### config.mk
export PLATFORM = ihp-sg13g2
export DESIGN_NAME = pe_net_if
export DESIGN_NICKNAME = d
export VERILOG_FILES = /design/src/rtl/hnoc_pkg.sv /design/src/rtl/noc_fifo.sv /design/src/rtl/pe_net_if.sv
export SDC_FILE = /design/constraint.sdc
export NUM_CORES = 1
export LEC_CHECK = 0
export BUFFER_PORTS_ARGS = -buffer_cell sg13g2_buf_2
export CAP_MARGIN = 20
export CORE_ASPECT_RATIO = 0.7
export CORE_MARGIN = 35
export CORE_UTILIZATION = 50
export DETAILED_ROUTE_END_ITERATION = 16
export GPL_TIMING_DRIVEN = 0
export PLACE_DENSITY = 0.79
export SYNTH_ARGS = -nofsm -noshare
export SYNTH_HDL_FRONTEND = slang
export SYNTH_SLANG_ARGS = --single-unit
### constraint.sdc
create_clock -name clk -period 3.7 [get_ports clk]
set_clock_uncertainty 0.05 [all_clocks]
set_input_delay 0.185 -clock clk [delete_from_list [all_inputs] [get_ports clk]]
set_output_delay 0.185 -clock clk [all_outputs]
set_load 0.02 [all_outputs]
### src/rtl/hnoc_pkg.sv
// hnoc_pkg: shared constants for the 8-PE hierarchical NoC and the packet destination extractor
package hnoc_pkg;
  localparam int NUM_PE = 8;
  localparam int ADDR_W = 3;
  localparam int DATA_W = 32;
  localparam int PKT_W = 35;
  function automatic logic [ADDR_W-1:0] pkt_dest(input logic [PKT_W-1:0] pkt);
    return pkt[DATA_W+:ADDR_W];
  endfunction
endpackage

### src/rtl/noc_fifo.sv
// noc_fifo: first-word-fall-through FIFO; write side i_data/i_valid/o_ready, read side o_data/o_valid/i_ready, full/empty from registered occupancy
module noc_fifo #(
  parameter int Width = 35,
  parameter int Depth = 4
) (
  input  logic             clk,
  input  logic             rst,
  input  logic [Width-1:0] i_data,
  input  logic             i_valid,
  output logic             o_ready,
  output logic [Width-1:0] o_data,
  output logic             o_valid,
  input  logic             i_ready
);
  localparam int AW = $clog2(Depth);
  localparam int CW = $clog2(Depth + 1);
  logic [AW-1:0] wr_ptr_q, wr_ptr_d, rd_ptr_q, rd_ptr_d;
  logic [CW-1:0] cnt_q, cnt_d;
  logic [Width-1:0] mem_q [Depth];
  logic push, pop;
  assign o_ready = cnt_q != CW'(Depth);
  assign o_valid = cnt_q != '0;
  assign o_data = o_valid ? mem_q[rd_ptr_q] : '0;
  assign push = i_valid && o_ready;
  assign pop = o_valid && i_ready;
  always_comb begin
    wr_ptr_d = push ? wr_ptr_q + AW'(1) : wr_ptr_q;
    rd_ptr_d = pop ? rd_ptr_q + AW'(1) : rd_ptr_q;
    cnt_d = cnt_q + CW'(push) - CW'(pop);
  end
  always_ff @(posedge clk or posedge rst) begin
    if (rst) begin
      wr_ptr_q <= '0;
      rd_ptr_q <= '0;
      cnt_q <= '0;
    end else begin
      wr_ptr_q <= wr_ptr_d;
      rd_ptr_q <= rd_ptr_d;
      cnt_q <= cnt_d;
    end
  end
  always_ff @(posedge clk) begin
    if (push) mem_q[wr_ptr_q] <= i_data;
  end
endmodule

### src/rtl/pe_net_if.sv
// pe_net_if: PE-to-router interface; TX FIFO (i_pe_* -> o_net_*), RX skid buffer with destination filter (i_net_* -> o_rx_*), saturating tx/rx/drop counters and sticky o_misroute cleared by i_clr_stats
module pe_net_if import hnoc_pkg::*; #(
  parameter int address = 0,
  parameter int AddressWidth = ADDR_W,
  parameter int DataWidth = DATA_W,
  parameter int TotalWidth = PKT_W,
  parameter int FifoDepth = 4,
  parameter int CntWidth = 16
) (
  input  logic                  clk,
  input  logic                  rst,
  input  logic [TotalWidth-1:0] i_pe_data,
  input  logic                  i_pe_valid,
  output logic                  o_pe_ready,
  output logic [TotalWidth-1:0] o_net_data,
  output logic                  o_net_valid,
  input  logic                  i_net_ready,
  input  logic [TotalWidth-1:0] i_net_data,
  input  logic                  i_net_valid,
  output logic                  o_net_ready,
  output logic [TotalWidth-1:0] o_rx_data,
  output logic                  o_rx_valid,
  input  logic                  i_rx_ready,
  input  logic                  i_clr_stats,
  output logic [CntWidth-1:0]   o_tx_count,
  output logic [CntWidth-1:0]   o_rx_count,
  output logic [CntWidth-1:0]   o_drop_count,
  output logic                  o_misroute
);
  localparam logic [AddressWidth-1:0] MyAddr = AddressWidth'(address % NUM_PE);
  logic match, drop, tx_pop, rx_pop;
  logic [CntWidth-1:0] tx_cnt_q, tx_cnt_d, rx_cnt_q, rx_cnt_d, drop_cnt_q, drop_cnt_d;
  logic misroute_q, misroute_d;
  function automatic logic [CntWidth-1:0] bump(input logic [CntWidth-1:0] c, input logic inc, input logic clr);
    return clr ? '0 : (inc && c != '1) ? c + CntWidth'(1) : c;
  endfunction
  noc_fifo #(.Width(TotalWidth), .Depth(FifoDepth)) u_tx (
    .clk(clk), .rst(rst),
    .i_data(i_pe_data), .i_valid(i_pe_valid), .o_ready(o_pe_ready),
    .o_data(o_net_data), .o_valid(o_net_valid), .i_ready(i_net_ready)
  );
  // misrouted beats are consumed by the handshake but never written
  noc_fifo #(.Width(TotalWidth), .Depth(2)) u_rx (
    .clk(clk), .rst(rst),
    .i_data(i_net_data), .i_valid(i_net_valid && match), .o_ready(o_net_ready),
    .o_data(o_rx_data), .o_valid(o_rx_valid), .i_ready(i_rx_ready)
  );
  assign match = i_net_data[DataWidth+:AddressWidth] == MyAddr;
  assign drop = i_net_valid && o_net_ready && !match;
  assign tx_pop = o_net_valid && i_net_ready;
  assign rx_pop = o_rx_valid && i_rx_ready;
  always_comb begin
    tx_cnt_d = bump(tx_cnt_q, tx_pop, i_clr_stats);
    rx_cnt_d = bump(rx_cnt_q, rx_pop, i_clr_stats);
    drop_cnt_d = bump(drop_cnt_q, drop, i_clr_stats);
    misroute_d = !i_clr_stats && (misroute_q || drop);
  end
  always_ff @(posedge clk or posedge rst) begin
    if (rst) begin
      tx_cnt_q <= '0;
      rx_cnt_q <= '0;
      drop_cnt_q <= '0;
      misroute_q <= 1'b0;
    end else begin
      tx_cnt_q <= tx_cnt_d;
      rx_cnt_q <= rx_cnt_d;
      drop_cnt_q <= drop_cnt_d;
      misroute_q <= misroute_d;
    end
  end
  assign o_tx_count = tx_cnt_q;
  assign o_rx_count = rx_cnt_q;
  assign o_drop_count = drop_cnt_q;
  assign o_misroute = misroute_q;
endmodule

==> results.toml, run 1 <==
[timing]
fin_crit_sh_pct = 61.72
hold_viol = 0
max_freq_ghz = 0.4379
setup-violations-final = 0
maxSlewViolCount = 0
drv_fanout = 0
fin_setup_tns_ns = 0
relSlewSlack_pct = 81.71
rsz0062_at_grt = "no"
worstMarginPinSlew_ns = 0.4585
min_period_ns = 2.284

[synthesis]
synth_top_area_cell = "dfrbpq_1"
ys_ff_latch = 270
synth.distinct_cells = 37
netlist_area_um2 = 23050
syn_inst = 1005
netlist.area_leader.share_pct = 57.39
ys_seq_area_share_pct = 57.39
synth.top_cells.by_area = "dfrbpq_1 57%, mux2_1 16%, mux4_1 5.8%"
synthFlopType = "dfrbpq_1"
synth_warnings = 1
avgSynthCellArea_um2 = 22.93

[critical_path]
critPathLaunchType = "register"
criticalPathCategory = "reg2out"
cp-end-kind = "primary output"
cpLargestDelayFamily = "buffers and inverters"
max_stage_delay_ns = 0.38
cp.arrival_ns = 2.05
critical_path.max_fanout = 8
cp_cell_sequence = "buf_2 > buf_1 > buf_2 > buf_1 > mux4_1 > and2_1 > buf_2"
cp.buffers_inverters = 5
crit_required_ns = 3.46
cpMaxStageDelayCell = "buf_1"
crit_top_cell = "buf_2"

[placed_design]
place_congestion = 0.5579
port_buffers = 195
place_hpwl_um = 37820

[floorplanning]
rows = 46
die_y_um = 249.6
core_region_area_um2 = 44570
start_util_pct = 51.71
die_w_um = 326.6
taps = 0
dieArea_um2 = 81530
pin_count = 200

[clocking]
clkTransAtPathRegs_ns = 0.03
hold_buffers = 9
clock_latency_ns = 0.31
cts_inserted_buffers = 43
cts_tree = "done"
post-cts-setup-buffers = 0
post_cts_resized = 0
clock-sinks = 270
htreeDepth = 3
clock_path_buffers = 3
cts-root-buf = "buf_8"

[status]
status = "completed"

[global_routing]
grt_pass1_vias = 9599
gr-total-overflow = 0
grt_util_all_layers_pct = 7.519
grt_max_degree = 9
grt_pass1_wl_um = 71000
antenna_found_initial = 0

[power]
power-per-cell-area_nw_per_um2 = 403.1
peakVddDrop_v = 0.004518
p_total_mw = 11.70
p_leak_nw = 1196

[drt]
drc = 0
drtPass1Iterations = 4
vias = 8725
wirelength_um = 48190
vias_per_cell = 5.699
wl_per_cell_um = 31.48
drtIter0Drc = 356
postRouteAntennaNets = 0

[cells_and_area]
final_nets = 1603
drive_above_1_share_pct = 19.33
area_growth_pct = 25.94
diodes = 0

[min_path]
hp-class = "in2reg"

[run]
max_cap_viol_count = 0
[flip-flops by register name, indices dropped and copies added, names as in the netlist]
register and count:
o_rx_count 16, o_tx_count 16, u_rx.wr_ptr_q 1, u_rx.rd_ptr_q 1
u_tx.mem_q 140, u_tx.cnt_q 3, u_rx.mem_q 70, u_tx.wr_ptr_q 2
u_tx.rd_ptr_q 2, o_drop_count 16, o_misroute 1, u_rx.cnt_q 2
[synth_stat cells, types with 4 or more instances]
cell,number
o21ai_1,8
and4_1,9
buf_4,13
nor2b_1,10
nor3_1,29
a21oi_1,61
nand3_1,23
and2_1,53
nand2b_1,39
buf_2,17
nand3b_1,4
xor2_1,10
inv_1,18
dfrbpq_1,270
mux4_1,35
buf_1,37
xnor2_1,17
nand2_1,52
nand4_1,16
nor4_1,4
buf_8,5
mux2_1,208
nor2_1,39
nor3_2,4
[where the power goes]
part / switching [mW] / internal, mW / total, mW
combinational: 1.37 / 1.76 / 3.13
clock: 0.883 / 1.74 / 2.63
sequential: 0.391 / 5.55 / 5.95
total: 2.64 / 9.06 / 11.7
[layout make-up]
| class | count | area (um^2) |
|---|---|---|
| Buffer | 73 | 774.7 |
| Clock buffer | 49 | 2027 |
| Clock inverter | 1 | 7.258 |
| Fill cell | 2030 | 15540 |
| Inverter | 20 | 116.1 |
| Multi-Input combinational cell | 641 | 8923 |
| Sequential cell | 270 | 13230 |
| Tie cell | 210 | 1524 |
| Timing Repair Buffer | 267 | 2428 |
[per-stage QoR]
stage	cell area (um^2)	setup WS [ns]	cells	hold slack [ns]	util, %
final	29030	1.416	1531	0.03204	65.13
after global routing	29030	1.259	1531	0.001709	65.13
after CTS	28930	1.355	1525	0.001020	64.91
after detailed placement	26750	1.710	1466	0.2148	60.01
after global placement	26330	1.716	1409	0.2136	59.09
after floorplan	24570	2.205	1214	0.2045	-
[placed cells by master (no fill, tap or decap), drive strengths merged, types with 21 or more instances in the layout]
cell	Yosys	final
nor3	33	33
nand2b	39	39
inv	20	21
buf	73	374
nor2	41	41
a21oi	63	63
mux4	35	35
nand2	52	52
nand3	23	23
dfrbpq	270	270
tiehi	1	210
and2	53	53
mux2	208	208
[final timing paths]
path                       slack, ns              start  cells after the start                 to
max reg2reg                     2.08      u_tx.cnt_q[1]                      9   u_tx.mem_q[0][4]
min in group asynchronous       0.36                rst                      3      o_tx_count[5]
min                             0.03     i_net_data[20]                      2  u_rx.mem_q[0][20]
max in group asynchronous       2.70                rst                      5      o_rx_count[9]
min reg2reg                     0.22  u_rx.mem_q[1][32]                      1  u_rx.mem_q[1][32]
max                             1.42   u_tx.rd_ptr_q[0]                      7     o_net_data[24]
[per-layer routing]
| layer | routed length, um | GRT usage, % | vias up |
|---|---|---|---|
| Metal1 | - | - | 4629 |
| Metal4 | 463 | 0 | 0 |
| Metal3 | 22410 | 12.91 | 102 |
| Metal5 | 0 | 0 | - |
| Metal2 | 25320 | 17.62 | 3994 |
[cells by family (layout without fill, tap and decap cells)]
| logic type | Yosys count | in the layout | share of synthesized area [%] |
|---|---|---|---|
| simple gates | 298 | 298 | 11.89 |
| flops | 270 | 270 | 57.39 |
| mux | 243 | 243 | 22.16 |
| buf+inv | 93 | 410 | 3.865 |
| compound gates | 73 | 73 | 2.968 |
| xor+xnor | 27 | 27 | 1.700 |
| other cells | 1 | 210 | 0.03149 |
[worst reg2reg max path, stage by stage, from the launching register on]
cell      delay, ns
dfrbpq_1       0.17
buf_2          0.10
nor2_1         0.07
a21oi_2        0.16
nand2b_1       0.09
nor2_1         0.06
buf_2          0.17
buf_4          0.16
buf_1          0.25
mux2_1         0.23
Power figures use the tool's default switching activity.
==> inputs of run 2 (changes only) <==
Settings changed: PLACE_DENSITY 0.79 to 0.82.
Clock period 3.7 ns to 2.05 ns, I/O delays scaled along.
==> run 2 against run 1 <==
Against the previous run: clock power up 81%; largest cell class unchanged; power up 82%; hold slack better by 0.023 ns; highest routed layer unchanged.
==> results.toml, run 2 (same netlist as run 1, synthesis figures left out) <==
[status]
status = "completed"

[floorplanning]
start_util_pct = 51.71
taps = 0
die_y_um = 249.6
die_w_um = 326.6
rows = 46
dieArea_um2 = 81530
core_region_area_um2 = 44570
pin_count = 200

[cells_and_area]
top_regs = "u_tx.mem_q: 140 flops, u_rx.mem_q: 70 flops"
area_growth_pct = 29.76
fill_cells = 1910
final_nets = 1656
fin_cells = 1584
largest_reg_flops = 140
layout_commonest_cell = "dfrbpq_1"
layout_common_cells = "270 x dfrbpq_1, 219 x buf_2, 210 x tiehi"
diodes = 0
largest-register = "u_tx.mem_q"
design_area_um2 = 29910
drive_above_1_share_pct = 19.19

[placed_design]
placed_cells = 1466
port_buffers = 195
dpl_cell_area_um2 = 26750
place_hpwl_um = 38440
place_congestion = 0.5560

[timing]
maxSlewViolCount = 0
fin_setup_tns_ns = 0
min_period_ns = 1.895
worstMarginPinSlew_ns = 0.3426
max_freq_ghz = 0.5278
hold_viol = 0
rsz0062_at_grt = "no"
fin_crit_sh_pct = 92.42
drv_fanout = 0
relSlewSlack_pct = 86.34
setup-violations-final = 0

[critical_path]
cp.arrival_ns = 1.74
cp-end-kind = "primary output"
cpMaxStageDelayCell = "mux4_1"
cp.buffers_inverters = 5
critical_path.max_fanout = 8
crit_cells = 7
max_stage_delay_ns = 0.29
cp_cell_sequence = "buf_2 > buf_2 > buf_2 > buf_2 > mux4_1 > and2_1 > buf_2"
r2r_cells = 9
cpLargestDelayFamily = "buffers and inverters"
criticalPathCategory = "reg2out"
critPathLaunchType = "register"
crit_top_cell = "buf_2"
crit_required_ns = 1.90

[drt]
drc = 0
drtIter0Drc = 399
wirelength_um = 50250
wl_per_cell_um = 31.72
postRouteAntennaNets = 0
drtPass1Iterations = 4
vias = 9112
vias_per_cell = 5.753

[min_path]
worstHoldPathCells = 3
hp-class = "in2reg"

[clocking]
clock_latency_ns = 0.31
htreeDepth = 3
cts_inserted_buffers = 43
clock_path_buffers = 3
clkTransAtPathRegs_ns = 0.03
cts-root-buf = "buf_8"
clock-sinks = 270
cts_tree = "done"
post-cts-setup-buffers = 0

[global_routing]
grt_pass1_vias = 9827
grt_util_all_layers_pct = 7.862
antenna_found_initial = 0
grt_pass1_wl_um = 74320
gr-total-overflow = 0
grt_max_degree = 9

[run]
max_cap_viol_count = 0

[power]
peakVddDrop_v = 0.007423
p_leak_nw = 1173
power-per-cell-area_nw_per_um2 = 711.7
-- run 2: metrics by stage --
stage / power [mW] / util, % / setup slack (ns) / hold slack (ns)
floorplan: 14.57 / - / 0.6370 / 0.1816
global placement: 16.10 / 59.09 / 0.1377 / 0.2140
detailed placement: 16.47 / 60.01 / 0.1378 / 0.2146
CTS: 21.34 / 67.09 / 0.002200 / 0.01297
global route: 22.09 / 67.10 / 0.004070 / 0.02617
finish: 21.28 / 67.10 / 0.1554 / 0.05461
-- run 2: area by class of cell --
class                           count  area (um^2)  area share [%]
Sequential cell                   270        13230           44.23
Inverter                           20        117.9          0.3943
Clock inverter                      1        7.258         0.02427
Clock buffer                       49         2027           6.777
Timing Repair Buffer              320         3306           11.05
Buffer                             73        774.7           2.591
Tie cell                          210         1524           5.096
Multi-Input combinational cell    641         8923           29.84
-- run 2: worst min-delay path, cell delays in order --
cell and delay, ns:
buf_1 0.11, o21ai_1 0.11, a21oi_1 0.06
-- run 2: power breakdown --
group	switching [mW]	total [mW]	internal, mW
combinational	2.55	5.79	3.24
clock	1.61	4.76	3.15
sequential	0.711	10.7	10.0
-- run 2: final timing paths --
| path | startpoint | endpoint | slack (ns) |
|---|---|---|---|
| worst max-delay path | u_tx.rd_ptr_q[0] | o_net_data[14] | 0.16 |
| worst min-delay path | i_pe_valid | u_tx.cnt_q[1] | 0.05 |
| worst max register to register | u_tx.cnt_q[1] | u_tx.mem_q[0][10] | 0.40 |
| worst min register to register | u_rx.mem_q[1][34] | u_rx.mem_q[1][34] | 0.22 |
| max in group asynchronous | rst | o_tx_count[4] | 1.20 |
| min in group asynchronous | rst | o_tx_count[11] | 0.24 |
-- run 2: repair_timing --
item	in CTS	in global routing
hold buffers	68	0
endpoints found under the setup margin	25	18
resized for setup	5	3
hold endpoints to repair	208	0
-- run 2: metal layers --
layer / part of all wire (%) / wire (um) / track usage, % / vias to the layer above
Metal4: 1.7 / 850 / 0.05707 / 0
Metal1: - / - / - / 4730
Metal3: 46 / 23200 / 13.28 / 119
Metal2: 52 / 26200 / 18.65 / 4263
Metal5: 0 / 0 / 0 / -
==> inputs of run 3 (changes only) <==
Settings changed: SYNTH_HIERARCHICAL set to 1.
==> run 3 against run 2 <==
Against the previous run: power grew 2.2%; synthesized cell count rose by 2.8%; via count increased by 3.7%; final cell count increased by 2.7%; first-iteration DRC count increased by 21%; critical path type is now reg2reg; highest routed layer unchanged.
==> results.toml, run 3 <==
[critical_path]
timing.rr.start = "u_tx/cnt_q[0]"
critical_path.max_fanout = 8
criticalPathCategory = "reg2reg"
critPathLaunchType = "register"
cp.arrival_ns = 2.01
crit_required_ns = 2.17
cp-end-kind = "register"
crit_start = "u_tx/cnt_q[0]"

[global_routing]
grt_max_degree = 9
grt_util_all_layers_pct = 7.817
antenna_found_initial = 0
grt_pass1_vias = 10230
gr-total-overflow = 0
grt_pass1_wl_um = 77210

[synthesis]
synth_warnings = 5
ys_ff_latch = 270
synth.most_common_cell = "dfrbpq_1"
syn_inst = 1033
synth_top_area_cell = "dfrbpq_1"
ys_seq_area_share_pct = 55.23
synthTopCellsByCount = "270 x dfrbpq_1, 216 x mux2_1, 73 x a21oi_1"
synth.distinct_cells = 39
netlist_area_um2 = 23950
netlist.area_leader.share_pct = 55.23
synth.top_cells.by_area = "dfrbpq_1 55%, mux2_1 16%, mux4_1 5.6%"
synthFlopType = "dfrbpq_1"
avgSynthCellArea_um2 = 23.18

[floorplanning]
rows = 47
die_y_um = 253.1
start_util_pct = 51.62
pin_count = 200
core_region_area_um2 = 46390
dieArea_um2 = 83920
taps = 0
die_w_um = 331.6

[cells_and_area]
final_nets = 1699
largest-register = "u_tx/mem_q"
largest_reg_flops = 140
drive_above_1_share_pct = 19.42
design_area_um2 = 30990
seq_area_um2 = 13230
multiInputGateArea_um2 = 9283
diodes = 0
layout_commonest_cell = "dfrbpq_1"
fill_cells = 2050
area_growth_pct = 29.40
layout_common_cells = "270 x dfrbpq_1, 216 x mux2_1, 210 x tiehi"
top_regs = "u_tx/mem_q: 140 flops, u_rx/mem_q: 70 flops"

[timing]
rsz0062_at_grt = "no"
relSlewSlack_pct = 82.79
worstMarginPinSlew_ns = 0.4314
fin_hold_ws_ns = 0.03703
maxSlewViolCount = 0
fin_setup_tns_ns = 0
max_freq_ghz = 0.5308
setup-violations-final = 0
hold_viol = 0
drv_fanout = 0
fin_crit_sh_pct = 91.90
min_period_ns = 1.884

[min_path]
hp-class = "in2reg"
hold_start = "i_rx_ready"

[drt]
drc = 0
vias_per_cell = 5.809
wl_metal2_um = 26900
metal3_length_um = 23590
drtPass1Iterations = 5
wl_per_cell_um = 31.64
vias = 9451
wirelength_um = 51480
drtIter0Drc = 483
wl_metal4_um = 990
postRouteAntennaNets = 0

[power]
p_sw_share_pct = 22.47
power-per-cell-area_nw_per_um2 = 702.1
pwr-share-clk_pct = 21.7
p_total_mw = 21.76
power_frac_comb_pct = 28.3
p_sw_mw = 4.889
peakVddDrop_v = 0.01071
internal_power_mw = 16.87
p_leak_nw = 1230
p_seq_share_pct = 50.0

[placed_design]
place_hpwl_um = 40200
port_buffers = 197
place_congestion = 0.5470
dpl_cell_area_um2 = 27720

[clocking]
htreeDepth = 3
cts_tree = "done"
cts_inserted_buffers = 43
clock_path_buffers = 3
cts-root-buf = "buf_8"
clock_latency_ns = 0.30
clkTransAtPathRegs_ns = 0.03
clock-sinks = 270

[run]
max_cap_viol_count = 0

[status]
status = "completed"
==> run 3: cell types whose count changed in the layout (fill, tap and decap cells not counted), moves of 8 or more <==
cell and delta:
mux2_2 +10, nor2b_1 +9, o21ai_1 +13, xor2_1 -10, mux2_1 +8, buf_16 +16
a21oi_1 +12, inv_1 +11, xnor2_1 -11, buf_2 -12, and2_1 -10
==> run 3: logic make-up after synthesis <==
family	Yosys count	synth area share (%)
xor gates and xnor gates	6	0.3637
other	2	0.06061
buffers and inverters	92	6.008
and+or+nand+nor	304	11.79
AOI/OAI and AO/OA	98	3.781
DFF	270	55.23
muxes	261	22.77
==> run 3: timing repair <==
item / 4_1_cts / 5_1_grt
hold buffers: 72 / 0
setup buffers: 1 / 0
endpoints found under the setup margin: 35 / 35
pin swaps: 1 / 0
endpoints found under the hold margin: 212 / 0
resized for setup: 7 / 5
==> run 3: per-stage QoR <==
step | std cells | utilization (%) | setup slack, ns
floorplan | 1241 | - | 0.4734
global placement | 1438 | 58.73 | 0.1197
detailed placement | 1504 | 59.76 | -0.2660
finish | 1627 | 66.80 | 0.1660
global route | 1627 | 66.80 | 0.02653
CTS | 1627 | 66.76 | 0.006467
==> run 3: critical path: stages, from the launching register on <==
cell	delay [ns]
dfrbpq_1	0.21
buf_16	0.09
buf_2	0.11
nor2_1	0.07
nand2_1	0.07
buf_2	0.12
buf_4	0.13
buf_1	0.10
buf_4	0.13
nand4_1	0.12
buf_4	0.12
nor4_2	0.16
mux2_1	0.21
nor2_1	0.07
==> run 3: worst paths after layout <==
kind	slack (ns)	cells past startpoint	to
max reg2reg	0.17	13	o_tx_count[11]
max	0.17	13	o_tx_count[11]
min	0.04	4	u_rx/cnt_q[0]
max in group asynchronous	1.45	4	o_drop_count[3]
min reg2reg	0.25	1	u_rx/wr_ptr_q
min in group asynchronous	0.06	2	u_rx/cnt_q[0]
==> run 3: power by group through the flow <==
stage                     Clock, mW  Combinational (mW)  Sequential [mW]
after floorplan                   0                4.44             10.7
after global placement            0                5.86             10.8
after detailed placement          0                6.11             10.9
after CTS                      4.76                6.26             10.9
after global routing           4.96                6.69             11.0
final                          4.72                6.17             10.9
==> run 3: layout make-up <==
cell class	count	area share [%]
timing repair buffer	336	11.24
multi-input combinational	669	29.96
tie	210	4.918
clock inverter	1	0.02342
inverter	30	0.5387
sequential	270	42.68
clock buffer	49	6.540
buffer	62	4.104
==> run 3: routing by layer <==
layer | vias to the layer above | GRT usage (%) | share of wire [%]
Metal5 | - | 0 | 0
Metal4 | 0 | 0 | 1.9
Metal3 | 185 | 13.16 | 46
Metal2 | 4361 | 18.63 | 52
Metal1 | 4905 | - | -
